<file path="config.mk">
export PLATFORM = asap7
export DESIGN_NAME = hazard_unit_flat
export DESIGN_NICKNAME = d
export VERILOG_FILES = /design/src/rtl/hazard_unit_if.sv /design/src/rtl/hazard_unit.sv /design/src/flat_wrapper.sv
export SDC_FILE = /design/constraint.sdc
export NUM_CORES = 1
export LEC_CHECK = 0
export ABC_AREA = 1
export BUFFER_PORTS_ARGS = -buffer_cell BUFx2_ASAP7_75t_R
export CAP_MARGIN = 20
export CORE_MARGIN = 0.75
export CORE_UTILIZATION = 44
export CORNER = BC
export DETAILED_ROUTE_END_ITERATION = 7
export GPL_TIMING_DRIVEN = 1
export PLACE_DENSITY = 0.89
export SLEW_MARGIN = 20
export SYNTH_ARGS = -nofsm -noshare
export SYNTH_HDL_FRONTEND = slang
export SYNTH_SLANG_ARGS = --single-unit
</file>
<file path="constraint.sdc">
# times in ps, capacitances in fF
create_clock -name clk -period 210 [get_ports clk]
set_input_delay 42 -clock clk [delete_from_list [all_inputs] [get_ports clk]]
set_output_delay 42 -clock clk [all_outputs]
set_load 3 [all_outputs]
</file>
<file path="src/rtl/hazard_unit_if.sv">
// Hazard-unit bundle: ID-stage instruction fields and the MEM branch outcome
// flowing in, and the decoder bubble plus pipeline-steering strobes flowing out.
// The pipeline side uses the master modport; hazard_unit uses the slave modport.
interface hazard_unit_if #(
    parameter int REG_W = 5,
    parameter int CNT_W = 32
) ();
    logic [5:0]       id_opcode;
    logic [REG_W-1:0] id_rs;
    logic [REG_W-1:0] id_rt;
    logic [REG_W-1:0] id_rd;
    logic             mem_br_taken;
    logic             hazard;
    logic             pc_write;
    logic             ifid_write;
    logic             flush_ifid;
    logic             flush_exmem;
    logic [CNT_W-1:0] stall_cnt;

    modport master (
        output id_opcode, id_rs, id_rt, id_rd, mem_br_taken,
        input  hazard, pc_write, ifid_write, flush_ifid, flush_exmem, stall_cnt
    );

    modport slave (
        input  id_opcode, id_rs, id_rt, id_rd, mem_br_taken,
        output hazard, pc_write, ifid_write, flush_ifid, flush_exmem, stall_cnt
    );
endinterface

</file>
<file path="src/rtl/hazard_unit.sv">
// hazard_unit: load-use stall and taken-branch flush control for the 5-stage
// MIPS core. Keeps a private shadow of ID/EX {is_load, is_br, dst} and of
// EX/MEM {is_br}. The strobes are combinational from the shadows and the
// current ID fields, so they are valid in the same cycle.
// Optional feature: define HAZ_STALL_CNT_EN to build the saturating
// hazard-cycle counter on stall_cnt. Without it, stall_cnt is tied to zero.
module hazard_unit #(
    parameter int REG_W = 5,
    parameter int CNT_W = 32
) (
    input  logic        clk,
    input  logic        reset,
    hazard_unit_if.slave hz
);

    localparam logic [5:0]       OP_RTYPE = 6'b000000;
    localparam logic [5:0]       OP_LW    = 6'b100011;
    localparam logic [5:0]       OP_SW    = 6'b101011;
    localparam logic [5:0]       OP_BEQ   = 6'b000100;
    localparam logic [REG_W-1:0] REG_ZERO = {REG_W{1'b0}};

    typedef struct packed {
        logic             is_load;
        logic             is_br;
        logic             uses_rs;
        logic             uses_rt;
        logic [REG_W-1:0] dst;
    } id_dec_t;

    // Opcode class decode; unknown opcodes look like a bubble (no dst, no sources).
    function automatic id_dec_t decode(input logic [5:0]       op,
                                       input logic [REG_W-1:0] rt,
                                       input logic [REG_W-1:0] rd);
        id_dec_t d;
        d.is_load = 1'b0;
        d.is_br   = 1'b0;
        d.uses_rs = 1'b0;
        d.uses_rt = 1'b0;
        d.dst     = REG_ZERO;
        case (op)
            OP_RTYPE: begin
                d.uses_rs = 1'b1;
                d.uses_rt = 1'b1;
                d.dst     = rd;
            end
            OP_LW: begin
                d.is_load = 1'b1;
                d.uses_rs = 1'b1;
                d.dst     = rt;
            end
            OP_SW: begin
                d.uses_rs = 1'b1;
                d.uses_rt = 1'b1;
            end
            OP_BEQ: begin
                d.is_br   = 1'b1;
                d.uses_rs = 1'b1;
                d.uses_rt = 1'b1;
            end
            default: begin
                d.is_load = 1'b0;
                d.is_br   = 1'b0;
                d.uses_rs = 1'b0;
                d.uses_rt = 1'b0;
                d.dst     = REG_ZERO;
            end
        endcase
        return d;
    endfunction

    // Shadow pipeline state
    logic             ex_is_load_r;
    logic             ex_is_br_r;
    logic [REG_W-1:0] ex_dst_r;
    logic             mem_is_br_r;

    id_dec_t dec_s;
    logic    load_use_s;
    logic    flush_s;
    logic    hazard_s;
    logic    pc_write_s;
    logic    ifid_write_s;
    logic    flush_ifid_s;
    logic    flush_exmem_s;

    // Hazard detection: load-use against the EX shadow, taken branch against the MEM shadow.
    always_comb begin
        dec_s      = decode(hz.id_opcode, hz.id_rt, hz.id_rd);
        load_use_s = ex_is_load_r && (ex_dst_r != REG_ZERO) &&
                     ((dec_s.uses_rs && (ex_dst_r == hz.id_rs)) ||
                      (dec_s.uses_rt && (ex_dst_r == hz.id_rt)));
        flush_s    = hz.mem_br_taken && mem_is_br_r;
    end

    // Steering strobes: reset forces RUN values, then flush outranks stall.
    always_comb begin
        hazard_s      = 1'b0;
        pc_write_s    = 1'b1;
        ifid_write_s  = 1'b1;
        flush_ifid_s  = 1'b0;
        flush_exmem_s = 1'b0;
        if (reset) begin
            hazard_s      = 1'b0;
            pc_write_s    = 1'b1;
            ifid_write_s  = 1'b1;
            flush_ifid_s  = 1'b0;
            flush_exmem_s = 1'b0;
        end else if (flush_s) begin
            // Wrong-path instructions are discarded; PC loads the branch target.
            hazard_s      = 1'b1;
            pc_write_s    = 1'b1;
            ifid_write_s  = 1'b1;
            flush_ifid_s  = 1'b1;
            flush_exmem_s = 1'b1;
        end else if (load_use_s) begin
            hazard_s      = 1'b1;
            pc_write_s    = 1'b0;
            ifid_write_s  = 1'b0;
            flush_ifid_s  = 1'b0;
            flush_exmem_s = 1'b0;
        end else begin
            hazard_s      = 1'b0;
            pc_write_s    = 1'b1;
            ifid_write_s  = 1'b1;
            flush_ifid_s  = 1'b0;
            flush_exmem_s = 1'b0;
        end
    end

    // Advance the shadows; a stall or flush injects a bubble so neither can repeat.
    always_ff @(posedge clk) begin
        if (reset) begin
            ex_is_load_r <= 1'b0;
            ex_is_br_r   <= 1'b0;
            ex_dst_r     <= REG_ZERO;
            mem_is_br_r  <= 1'b0;
        end else if (flush_s) begin
            ex_is_load_r <= 1'b0;
            ex_is_br_r   <= 1'b0;
            ex_dst_r     <= REG_ZERO;
            mem_is_br_r  <= 1'b0;
        end else if (load_use_s) begin
            ex_is_load_r <= 1'b0;
            ex_is_br_r   <= 1'b0;
            ex_dst_r     <= REG_ZERO;
            mem_is_br_r  <= ex_is_br_r;
        end else begin
            ex_is_load_r <= dec_s.is_load;
            ex_is_br_r   <= dec_s.is_br;
            ex_dst_r     <= dec_s.dst;
            mem_is_br_r  <= ex_is_br_r;
        end
    end

    assign hz.hazard      = hazard_s;
    assign hz.pc_write    = pc_write_s;
    assign hz.ifid_write  = ifid_write_s;
    assign hz.flush_ifid  = flush_ifid_s;
    assign hz.flush_exmem = flush_exmem_s;

`ifdef HAZ_STALL_CNT_EN
    logic [CNT_W-1:0] stall_cnt_r;

    // Count every hazard cycle (stall or flush), holding at all-ones.
    always_ff @(posedge clk) begin
        if (reset) begin
            stall_cnt_r <= {CNT_W{1'b0}};
        end else if (hazard_s && (stall_cnt_r != {CNT_W{1'b1}})) begin
            stall_cnt_r <= stall_cnt_r + CNT_W'(1'b1);
        end else begin
            stall_cnt_r <= stall_cnt_r;
        end
    end

    assign hz.stall_cnt = stall_cnt_r;
`else
    assign hz.stall_cnt = {CNT_W{1'b0}};
`endif

endmodule

</file>
<file path="src/flat_wrapper.sv">
// flat-port wrapper written by rule: the top's interface ports become plain ports
module hazard_unit_flat 
#(
    parameter int REG_W = 5,
    parameter int CNT_W = 32
)
  (clk, reset, hz_id_opcode, hz_id_rs, hz_id_rt, hz_id_rd, hz_mem_br_taken, hz_hazard, hz_pc_write, hz_ifid_write, hz_flush_ifid, hz_flush_exmem, hz_stall_cnt);
  hazard_unit_if #(.REG_W(REG_W), .CNT_W(CNT_W)) hz_i ();
  input  logic clk;
  input  logic reset;
  input wire logic [$bits(hz_i.id_opcode)-1:0] hz_id_opcode;
  input wire logic [$bits(hz_i.id_rs)-1:0] hz_id_rs;
  input wire logic [$bits(hz_i.id_rt)-1:0] hz_id_rt;
  input wire logic [$bits(hz_i.id_rd)-1:0] hz_id_rd;
  input wire logic [$bits(hz_i.mem_br_taken)-1:0] hz_mem_br_taken;
  output wire logic [$bits(hz_i.hazard)-1:0] hz_hazard;
  output wire logic [$bits(hz_i.pc_write)-1:0] hz_pc_write;
  output wire logic [$bits(hz_i.ifid_write)-1:0] hz_ifid_write;
  output wire logic [$bits(hz_i.flush_ifid)-1:0] hz_flush_ifid;
  output wire logic [$bits(hz_i.flush_exmem)-1:0] hz_flush_exmem;
  output wire logic [$bits(hz_i.stall_cnt)-1:0] hz_stall_cnt;
  assign hz_i.id_opcode = hz_id_opcode;
  assign hz_i.id_rs = hz_id_rs;
  assign hz_i.id_rt = hz_id_rt;
  assign hz_i.id_rd = hz_id_rd;
  assign hz_i.mem_br_taken = hz_mem_br_taken;
  assign hz_hazard = hz_i.hazard;
  assign hz_pc_write = hz_i.pc_write;
  assign hz_ifid_write = hz_i.ifid_write;
  assign hz_flush_ifid = hz_i.flush_ifid;
  assign hz_flush_exmem = hz_i.flush_exmem;
  assign hz_stall_cnt = hz_i.stall_cnt;
  hazard_unit #(.REG_W(REG_W), .CNT_W(CNT_W)) u_core (.clk(clk), .reset(reset), .hz(hz_i));
endmodule
</file>
==> After elaboration in Yosys (flattened, before gate mapping) <==
Cells that the tools add are included.
{ "word_totals": {"register_bits": 8, "latchBits": 0, "ram_bits": 0, "rom_bits": 0, "in_bits": 24, "output_inout_bits": 37, "elab_cells": 34, "memories": 0} }
{ "op_classes": {"add_sub_neg": 0, "multipliers": 0, "n_div": 0, "n_lt_le_gt_ge": 0, "n_eq_ne": 5, "shifts": 0, "n_mux": 13, "bitwise": 0, "n_reduce_logical": 12} }
{ "op_table": {"columns": ["cell", "n"], "rows": [
  ["$eq 6x6->1 const B", 2],
  ["$mux 1", 12],
  ["$eq 5x5->1", 2],
  ["$pmux 5 s2", 1],
  ["$eq 6x3->1 const B", 1],
  ["$logic_not 6->1", 1],
  ["$reduce_or 3->1", 2],
  ["$logic_and 1x1->1", 5],
  ["$reduce_bool 5->1", 1],
  ["$reduce_or 4->1", 1],
  ["$reduce_or 2->1", 1],
  ["$logic_or 1x1->1", 1]
]} }

==> Logic depth before layout (Yosys ltp) <==
Gate-level depths: netlist (run 1).
{ "depth": {"ltp_word": 9, "ltp_mapped": 9, "ltp_nobuf": 8} }

==> Worst setup path before layout (run 1) <==
Ideal clock, no wire load.
{ "synth_timing": {"path_type": "input -> output", "from": "input hz_id_opcode[5]", "to": "output hz_pc_write", "t_arrival_ps": 177.5, "required_ps": 168.0, "slack_ps": -9.5, "path_stages": 9, "n_path_buf": 1, "path_cell_list": "NOR2x1 -> NAND2x2 -> NOR2x2 -> NOR3x1 -> NOR2x1 -> OAI21x1 -> INVx2 -> NAND3x1 -> BUFx2"} }
{ "synth_between": {"elab_chain_cells": 9, "word_cells_on_any_way": 15, "cone_classes": "3 x eq/ne; 5 x mux; 7 x reduce/logical"} }
{ "synth_lines": {"columns": ["item", "line", "source"], "rows": [
  ["start: declaration", "flat_wrapper.sv:11", "input wire logic [$bits(hz_i.id_opcode)-1:0] hz_id_opcode;"],
  ["$eq 6x6->1 (tied with other cells)", "hazard_unit.sv:40", "case (op)"],
  ["$reduce_or 4->1 (no line) / $reduce_or 3->1 (equally long branches)", null, null],
  ["$mux 1", "hazard_unit.sv:40", null],
  ["$logic_and 1x1->1 (on tied branches)", "hazard_unit.sv:90, hazard_unit.sv:91", null],
  ["$logic_or 1x1->1 (*)", "hazard_unit.sv:90", "((dec_s.uses_rs && (ex_dst_r == hz.id_rs)) ||"],
  ["$logic_and 1x1->1 (*)", "hazard_unit.sv:89", "load_use_s = ex_is_load_r && (ex_dst_r != REG_ZERO) &&"],
  ["$mux 1 (*) (3 in a row)", null, null],
  ["end: declaration", "flat_wrapper.sv:17", "output wire logic [$bits(hz_i.pc_write)-1:0] hz_pc_write;"]
]} }
Mark *: on every way between the ends. The rest lies on a longest branch, timed or not.

==> Worst setup path in the final report (run 1) <==
{ "layout_timing": {"from": "register u_core.ex_dst_r[3]", "to": "output hz_hazard"} }
{ "layout_between": {"elab_chain_cells": 7, "word_cells_on_any_way": 11, "cone_classes": "2 x eq/ne; 3 x mux; 6 x reduce/logical"} }
{ "layout_lines": {"columns": ["item", "line", "source"], "rows": [
  ["start: declaration", "hazard_unit.sv:74", "logic [REG_W-1:0] ex_dst_r;"],
  ["start signal: assignment", "hazard_unit.sv:150", "ex_dst_r <= dec_s.dst;"],
  ["$eq 5x5->1 (on tied branches)", "hazard_unit.sv:90, hazard_unit.sv:91", null],
  ["$logic_and 1x1->1 (on tied branches)", "hazard_unit.sv:90, hazard_unit.sv:91", null],
  ["$logic_or 1x1->1", "hazard_unit.sv:90", null],
  ["$logic_and 1x1->1 (*)", "hazard_unit.sv:89", null],
  ["$mux 1 (*)", "hazard_unit.sv:115", "end else if (load_use_s) begin"],
  ["$mux 1 (*)", "hazard_unit.sv:108", "end else if (flush_s) begin"],
  ["$mux 1 (*)", "hazard_unit.sv:102", "if (reset) begin"],
  ["end: declaration", "flat_wrapper.sv:16", "output wire logic [$bits(hz_i.hazard)-1:0] hz_hazard;"]
]} }
Marks and branches as above.

==> results.toml, run 1 <==
[pwr]
power_leakage_nw = 9.234
vdd_drop_max_uv = 4442
p_per_area_nw_per_um2 = 9528

[setup_path]
crit_top_cell = "NOR2x1"
cp-start-kind = "flip-flop"
crit_family = "flip-flops"
critPathArrivalTime_ps = 188
critPathMaxStageDelay_ps = 45
r2r_cells = 8
worstSetupPathType = "reg -> out"
crit_buf_inv = 2
worstPathRequired_ps = 168
worstPathCellList = "XNOR2x2 -> NOR2x1 -> NAND3x1 -> NOR2x1 -> OAI21x1 -> INVx2 -> AO21x1 -> BUFx3"
cp_slowest_cell = "DFFHQNx1"
crit_path_end_kind = "output port"
cp.depth = 8
cp_max_fo = 3

[clocking]
cts_root_buf = "BUFx2"
cts_tree = "built"
cts_inserted_buffers = 3
cts_setup_buffers = 0
ctsHoldBuffers = 0
htree_num_levels = 1
clock_tree.buffer_depth = 2
clk_latency_ps = 28
clk_pin_slew_ps = 12
clock-sinks = 8

[run_status]
outcome = "complete, but fails checks"
violations = "negative setup slack"

[routing]
drtIter0Drc = 2
drcViolationCount = 0
drt-total-wl_um = 210
first_pass_iters = 2
vias_per_cell = 4.489
vias = 826
wl_per_cell_um = 1.141
antenna_left = 0

[floorplanning]
start_util = 0.4536
dieArea_um2 = 45.74
die_h_um = 6.763
die-width_um = 6.763
row_count = 19
io_pins = 61
core_area_um2 = 26.87

[grt]
grt_use_m4 = 0.01649
grt-ovfl-total = 0
grt_pass1_vias = 926
grt.total_usage = 0.06150
grt_max_degree = 7
m2_usage = 0.09809
top_usage_layer = "M3"
m3_usage = 0.1308
grt_pass1_wl_um = 341

[logic_synthesis]
netlist_top_cells_area = "BUFx2 (20%), DFFHQNx1 (19%), NOR2x1 (11%)"
synth_seq_area_share = 0.1914
synth.cell_area_um2 = 12.19
yosys_register_bits = 8
ys_warn_count = 1
synth_cells = 109
yosysUniqueCellTypes = 21
synth_top_area_share = 0.2033
avgSynthCellArea_um2 = 0.1118
yosysTopAreaCell = "BUFx2"

[timing]
fmax_mhz = 4349
slew_headroom = 0.8483
setup_viol = 3
layout_min_cycle_time_ps = 230.0
rsz0062_at_grt = "yes"
maxSlewViolCount = 0
period_share = 1.095
finalWorstSetupSlack_ps = -19.95
setup_tns_ps = -57.62
worst_pin_slew_ps = 48.53
skew_ps = 1.689
hold_violations = 0

[final_layout]
area_delta_synth_final_pct = 26.79
layout-drive-gt1-share = 0.4178
antenna_cells = 0
layout.nets = 172
final_util = 0.5751

[flow_run]
maxCapViolations = 0

[hold_path]
min_path_type = "in -> reg"
min_path_cells = 3

[placed_design]
dpl.hpwl_um = 201
gp_congestion = 0.4736
io_buffer_count = 28
==> metal layers <==
metal  share of wire  wire length [um]
M7                 0                 0
M5              0.14                29
M3              0.46                96
M2              0.31                65
M6                 0                 0
M4             0.090                19
==> Yosys cell counts <==
master / count
AND2x2: 1
AND3x1: 3
AND4x1: 1
AO21x1: 2
AOI21x1: 1
AOI22x1: 6
BUFx2: 34
DFFHQNx1: 8
INVx1: 7
INVx2: 3
NAND2x1: 5
NAND2x2: 2
NAND3x1: 3
NAND3x2: 1
NOR2x1: 16
NOR2x2: 2
NOR3x1: 2
OAI21x1: 1
TIELOx1: 1
XNOR2x2: 8
XOR2x2: 2
==> sequential cells by signal, indices dropped and copies added (netlist names) <==
| signal | cells |
|---|---|
| u_core.ex_dst_r | 5 |
| u_core.ex_is_br_r | 1 |
| u_core.ex_is_load_r | 1 |
| u_core.mem_is_br_r | 1 |
==> placed cells by master (no fill, tap or decap) <==
cell type and instances:
XOR2x2 2, NAND3x2 2, AND3x1 3, AND2x2 1, NAND2x2 2, NAND2x1 5, INVx1 7, DFFHQNx1 8
NOR2x2 3, AO21x1 2, XNOR2x2 8, INVx2 3, OAI21x1 1, AOI21x1 1, NOR2x1 15, NAND3x1 2
TIELOx1 32, BUFx3 12, AND4x1 1, NOR3x1 2, BUFx2 28, AOI22x1 6
==> per-stage QoR <==
step,instances,total power [mW],area [um2],hold slack (ps),setup slack (ps)
finish,184,0.1473,15.45,29.94,-19.95
global placement,181,0.1096,15.19,38.86,-3.934
detailed placement,181,0.1103,15.19,40.00,-7.471
global route,184,0.1526,15.45,29.75,-27.09
CTS,184,0.1469,15.45,30.14,-20.55
floorplan,140,0.1049,13.81,38.45,-4.558
==> cell families (layout without fill, tap and decap cells) <==
family	Yosys count	after routing	share of synthesized area
simple gates	36	36	0.3254
other cells	1	32	0.003589
compound gates	10	10	0.1053
flops	8	8	0.1914
buf+inv	44	50	0.2428
xor+xnor	10	10	0.1316
==> layout make-up <==
class / count / area, um2
timing repair buffer: 37 / 2.872
clock buffer: 3 / 0.2187
fill: 158 / 11.42
sequential: 8 / 2.333
inverter: 10 / 0.4811
multi-input combinational: 56 / 7.042
tie: 32 / 1.400
tap: 38 / 1.108
==> path summary, 6_finish.rpt <==
kind	start	end	slack, ps
min	hz_id_rd[3]	u_core.ex_dst_r[3]	30
min reg2reg	u_core.ex_is_br_r	u_core.mem_is_br_r	41
max	u_core.ex_dst_r[3]	hz_hazard	-20
max reg2reg	u_core.ex_dst_r[3]	u_core.ex_dst_r[1]	42
==> power by group <==
| group | total, mW | switching, mW | internal, mW |
|---|---|---|---|
| sequential | 0.0578 | 0.0000434 | 0.0578 |
| combinational | 0.0511 | 0.0317 | 0.0194 |
| clock | 0.0383 | 0.0192 | 0.0191 |
==> worst register-to-register path, stage by stage, from the launching register on <==
cell,delay (ps)
DFFHQNx1,45
XNOR2x2,25
NOR2x1,10
NAND3x1,13
NOR2x1,11
OAI21x1,14
BUFx3,19
NAND3x2,13
NOR2x1,10
==> timing repair <==
item | in CTS | in global routing
setup endpoints to repair | 3 | 3
cloned | 0 | 0
gates resized for setup | 3 | 0
pin swaps | 5 | 0
(Power assumes the default switching activity.)
==> run 2, diff against run 1 <==
REMOVE_ABC_BUFFERS = 1   (was default)
==> results.toml, run 2 (synthesized netlist as in run 1, its figures left out) <==
[run_status]
outcome = "complete, but fails checks"
violations = "negative setup slack"

[hold_path]
min_path_type = "in -> reg"
min_path_cells = 3
holdCritStartpoint = "hz_id_rd[2]"
min_to = "u_core.ex_dst_r[2]"

[setup_path]
worstPathRequired_ps = 168
worstReg2RegEnd = "u_core.ex_dst_r[0]"
worstSetupPathType = "reg -> out"
cp-start-kind = "flip-flop"
cp-startpoint = "u_core.ex_dst_r[2]"
r2r-start = "u_core.ex_dst_r[2]"
cp_max_fo = 3
r2r_cells = 10
crit_path_end_kind = "output port"
rrSetupSlack_ps = 20
critPathArrivalTime_ps = 184

[routing]
first_pass_iters = 2
vias = 829
drtIter0Drc = 16
vias_per_cell = 4.530
drt-total-wl_um = 208
antenna_left = 0
drcViolationCount = 0
wl_per_cell_um = 1.137

[final_layout]
nFillCells = 162
final_area_um2 = 15.18
layout_common_cells = "TIELOx1 (32), BUFx2 (28), NOR2x1 (16), BUFx3 (11)"
top_register = "u_core.ex_dst_r"
area_delta_synth_final_pct = 24.52
multi_input_area_um2 = 6.853
final_common_cell = "TIELOx1"
ff_latch_area_um2 = 2.333
layout-drive-gt1-share = 0.4000
final_util = 0.5648
layout.nets = 171
antenna_cells = 0
largest_reg_flops = 5

[grt]
grt_pass1_wl_um = 332
grt.total_usage = 0.05930
grt_max_degree = 7
grt_pass1_vias = 935
grt-ovfl-total = 0

[floorplanning]
io_pins = 61
row_count = 19
start_util = 0.4536
die_h_um = 6.763
die-width_um = 6.763
core_area_um2 = 26.87
dieArea_um2 = 45.74

[pwr]
total_power_mw = 0.1439
power_leakage_nw = 9.250
vdd_drop_max_uv = 3516
p_per_area_nw_per_um2 = 9478

[placed_design]
io_buffer_count = 28
place_worst_setup_slack_ps = -4.644
dpl.hpwl_um = 195.4
placed_area_um2 = 14.74
gp_congestion = 0.5311

[clocking]
cts_inserted_buffers = 3
cts_tree = "built"
clock-sinks = 8
clock_tree.buffer_depth = 2
clk_latency_ps = 28
cts_root_buf = "BUFx2"
htree_num_levels = 1
clk_pin_slew_ps = 11

[timing]
rsz0062_at_grt = "yes"
layout_min_cycle_time_ps = 225.9
skew_ps = 1.804
finalWorstSetupSlack_ps = -15.93
slew_headroom = 0.8560
hold_violations = 0
fmax_mhz = 4426
maxSlewViolCount = 0
worst_pin_slew_ps = 46.09
period_share = 1.076
setup_viol = 3

[flow_run]
maxCapViolations = 0
run 2: critical path: stages (launching register included):
cell and delay [ps]:
DFFHQNx1 45, XNOR2x2 25, NOR2x1 9, NAND3x1 14
NOR2x1 10, OAI21x1 13, INVx2 8, AO21x1 16
BUFx3 15
run 2: what timing repair did:
| item | in CTS | in global routing |
|---|---|---|
| gates resized for setup | 3 | 0 |
| pin swaps | 5 | 2 |
| setup buffers | 1 | 1 |
| hold buffers | 0 | 0 |
| setup endpoints to repair | 3 | 3 |
run 2: through the flow:
stage	hold WS, ps	setup TNS [ps]	cells
after floorplan	38.45	0	106
after CTS	29.89	-49.40	182
after global placement	38.65	-1.562	178
after global routing	29.89	-69.71	183
after detailed placement	39.34	-10.40	178
final	30.03	-44.73	183
run 2: area by class of cell:
type	count	share of cell area
flip-flops and latches	8	0.1537
repair buffers	36	0.1835
inverters	10	0.03170
multi-input cells	56	0.4515
well taps	38	0.07301
tie cells	32	0.09222
clock buffers	3	0.01441
run 2: how the worst max path moves through the flow:
| stage | to | slack, ps | cells past startpoint |
|---|---|---|---|
| after floorplan | hz_ifid_write | 6 | 8 |
| after global placement | hz_hazard | -2 | 10 |
| after detailed placement | hz_hazard | -5 | 10 |
| after CTS | hz_hazard | -18 | 8 |
| after global routing | hz_hazard | -24 | 8 |
| final | hz_hazard | -16 | 8 |
run 2: routing by layer:
metal,wire length (um),vias to the layer above,global-route usage
M7,0,-,0
M6,0,0,0
M5,24,0,0.04618
M4,25,31,0.02619
M3,93,66,0.1270
M2,64,384,0.09201
M1,-,348,-
run 2: power by group:
group / internal (mW) / leakage (nW) / switching (mW)
clock: 0.0191 / 0.130 / 0.0186
sequential: 0.0578 / 1.32 / 0.0000481
combinational: 0.0175 / 7.80 / 0.0307
total: 0.0944 / 9.25 / 0.0494
==> run 3, diff against run 2 <==
BUFFER_PORTS_ARGS = -buffer_cell BUFx3_ASAP7_75t_R   (was -buffer_cell BUFx2_ASAP7_75t_R)
CORE_UTILIZATION = 40   (was 44)
PLACE_DENSITY = 0.86   (was 0.89)
clock period = 200 ps   (was 210 ps; I/O delays follow)
==> results.toml, run 3 (synthesized netlist as in run 1, its figures left out) <==
[setup_path]
crit_path_end_kind = "output port"
worstSetupPathType = "reg -> out"
cp-start-kind = "flip-flop"
worstPathRequired_ps = 160
critPathArrivalTime_ps = 183
rrSetupSlack_ps = 22
cp_max_fo = 3

[run_status]
violations = "negative setup slack"
outcome = "complete, but fails checks"

[timing]
fmax_mhz = 4481
setup_viol = 3
rsz0062_at_grt = "yes"
maxSlewViolCount = 0
period_share = 1.116
layout_min_cycle_time_ps = 223.2
fin_hold_ws_ps = 26.42
hold_violations = 0
worst_pin_slew_ps = 46.15
skew_ps = 1.547
slew_headroom = 0.8558
finalWorstSetupSlack_ps = -23.16

[grt]
grt_max_degree = 7
grt_pass1_wl_um = 350
grt.total_usage = 0.05577
grt-ovfl-total = 0
grt_pass1_vias = 905

[clocking]
cts.repair.resized = 0
htree_num_levels = 1
clock_tree.buffer_depth = 2
clk_pin_slew_ps = 11
clock-sinks = 8
ctsHoldBuffers = 0
clk_latency_ps = 28
cts_tree = "built"
cts_root_buf = "BUFx2"
cts_inserted_buffers = 3

[floorplanning]
die-width_um = 7.020
dieArea_um2 = 49.28
io_pins = 61
row_count = 20
die_h_um = 7.020
core_area_um2 = 29.74
start_util = 0.4098

[routing]
wl_m4_um = 26
first_pass_iters = 2
antenna_left = 0
wl_per_cell_um = 1.065
vias = 815
drtIter0Drc = 5
drt-total-wl_um = 196
m2_length_um = 62
dr_wl_m3_um = 83
vias_per_cell = 4.429
drcViolationCount = 0

[final_layout]
layout_common_cells = "BUFx3 (35), TIELOx1 (32), NOR2x1 (16), XNOR2x2 (8), DFFHQNx1 (8)"
layout.nets = 170
layout-drive-gt1-share = 0.3958
area_delta_synth_final_pct = 27.27
final_common_cell = "BUFx3"
antenna_cells = 0
top_register = "u_core.ex_dst_r"
largest_reg_flops = 5
nFillCells = 155
final_area_um2 = 15.51

[pwr]
p_per_area_nw_per_um2 = 9982
vdd_drop_max_uv = 4006
power_leakage_nw = 9.627

[hold_path]
min_path_type = "in -> reg"

[placed_design]
gp_congestion = 0.5599
placed_area_um2 = 15.21
io_buffer_count = 28
dpl.hpwl_um = 187.6

[flow_run]
maxCapViolations = 0
==> run 3: worst paths after layout <==
path                                    startpoint                 end  cells after the start
worst max register to register  u_core.ex_dst_r[3]  u_core.ex_dst_r[0]                      9
worst min-delay path                   hz_id_rd[3]  u_core.ex_dst_r[3]                      3
worst max-delay path            u_core.ex_dst_r[2]           hz_hazard                      8
worst min register to register   u_core.ex_is_br_r  u_core.mem_is_br_r                      2
==> run 3: layout make-up <==
class | count | area (um2) | share of cell area
flip-flops and latches | 8 | 2.333 | 0.1504
tie cells | 32 | 1.400 | 0.09023
multi-input cells | 56 | 6.853 | 0.4417
clock buffers | 3 | 0.2187 | 0.01410
inverters | 10 | 0.4811 | 0.03102
repair buffers | 35 | 3.062 | 0.1974
well taps | 40 | 1.166 | 0.07519
==> run 3: per-stage QoR <==
stage / power [mW] / setup TNS (ps) / util / worst slack (ps) / cells
floorplan: 0.09589 / -0.3711 / - / -0.1856 / 106
global placement: 0.1163 / -7.388 / 0.5113 / -3.709 / 180
detailed placement: 0.1169 / -18.23 / 0.5113 / -7.196 / 180
CTS: 0.1556 / -71.92 / 0.5216 / -25.09 / 184
global route: 0.1611 / -91.11 / 0.5216 / -31.51 / 184
finish: 0.1549 / -66.56 / 0.5216 / -23.16 / 184
==> run 3: where the power goes <==
part	internal, mW	total (mW)	switching (mW)
Clock	0.0200	0.0394	0.0193
Combinational	0.0224	0.0547	0.0323
Sequential	0.0607	0.0608	0.0000455
Total	0.103	0.155	0.0517
==> run 3: layer usage <==
metal,up-vias,part of all wire,global-route usage
M1,346,-,-
M2,370,0.32,0.09697
M3,69,0.42,0.09967
M4,30,0.13,0.02799
M5,0,0.12,0.05531
M6,0,0,0
M7,-,0,0
==> run 3: worst max-delay path, stage by stage, from the launching register on <==
cell      delay [ps]
DFFHQNx1          45
XNOR2x2           25
NOR2x1             9
NAND3x1           13
NOR2x1            10
OAI21x1           13
INVx2              8
AO21x1            16
BUFx3             15
==> run 3: what timing repair did <==
item                       CTS  global route
pin swaps                    5             2
setup endpoints to repair    3             3
setup buffers                1             0
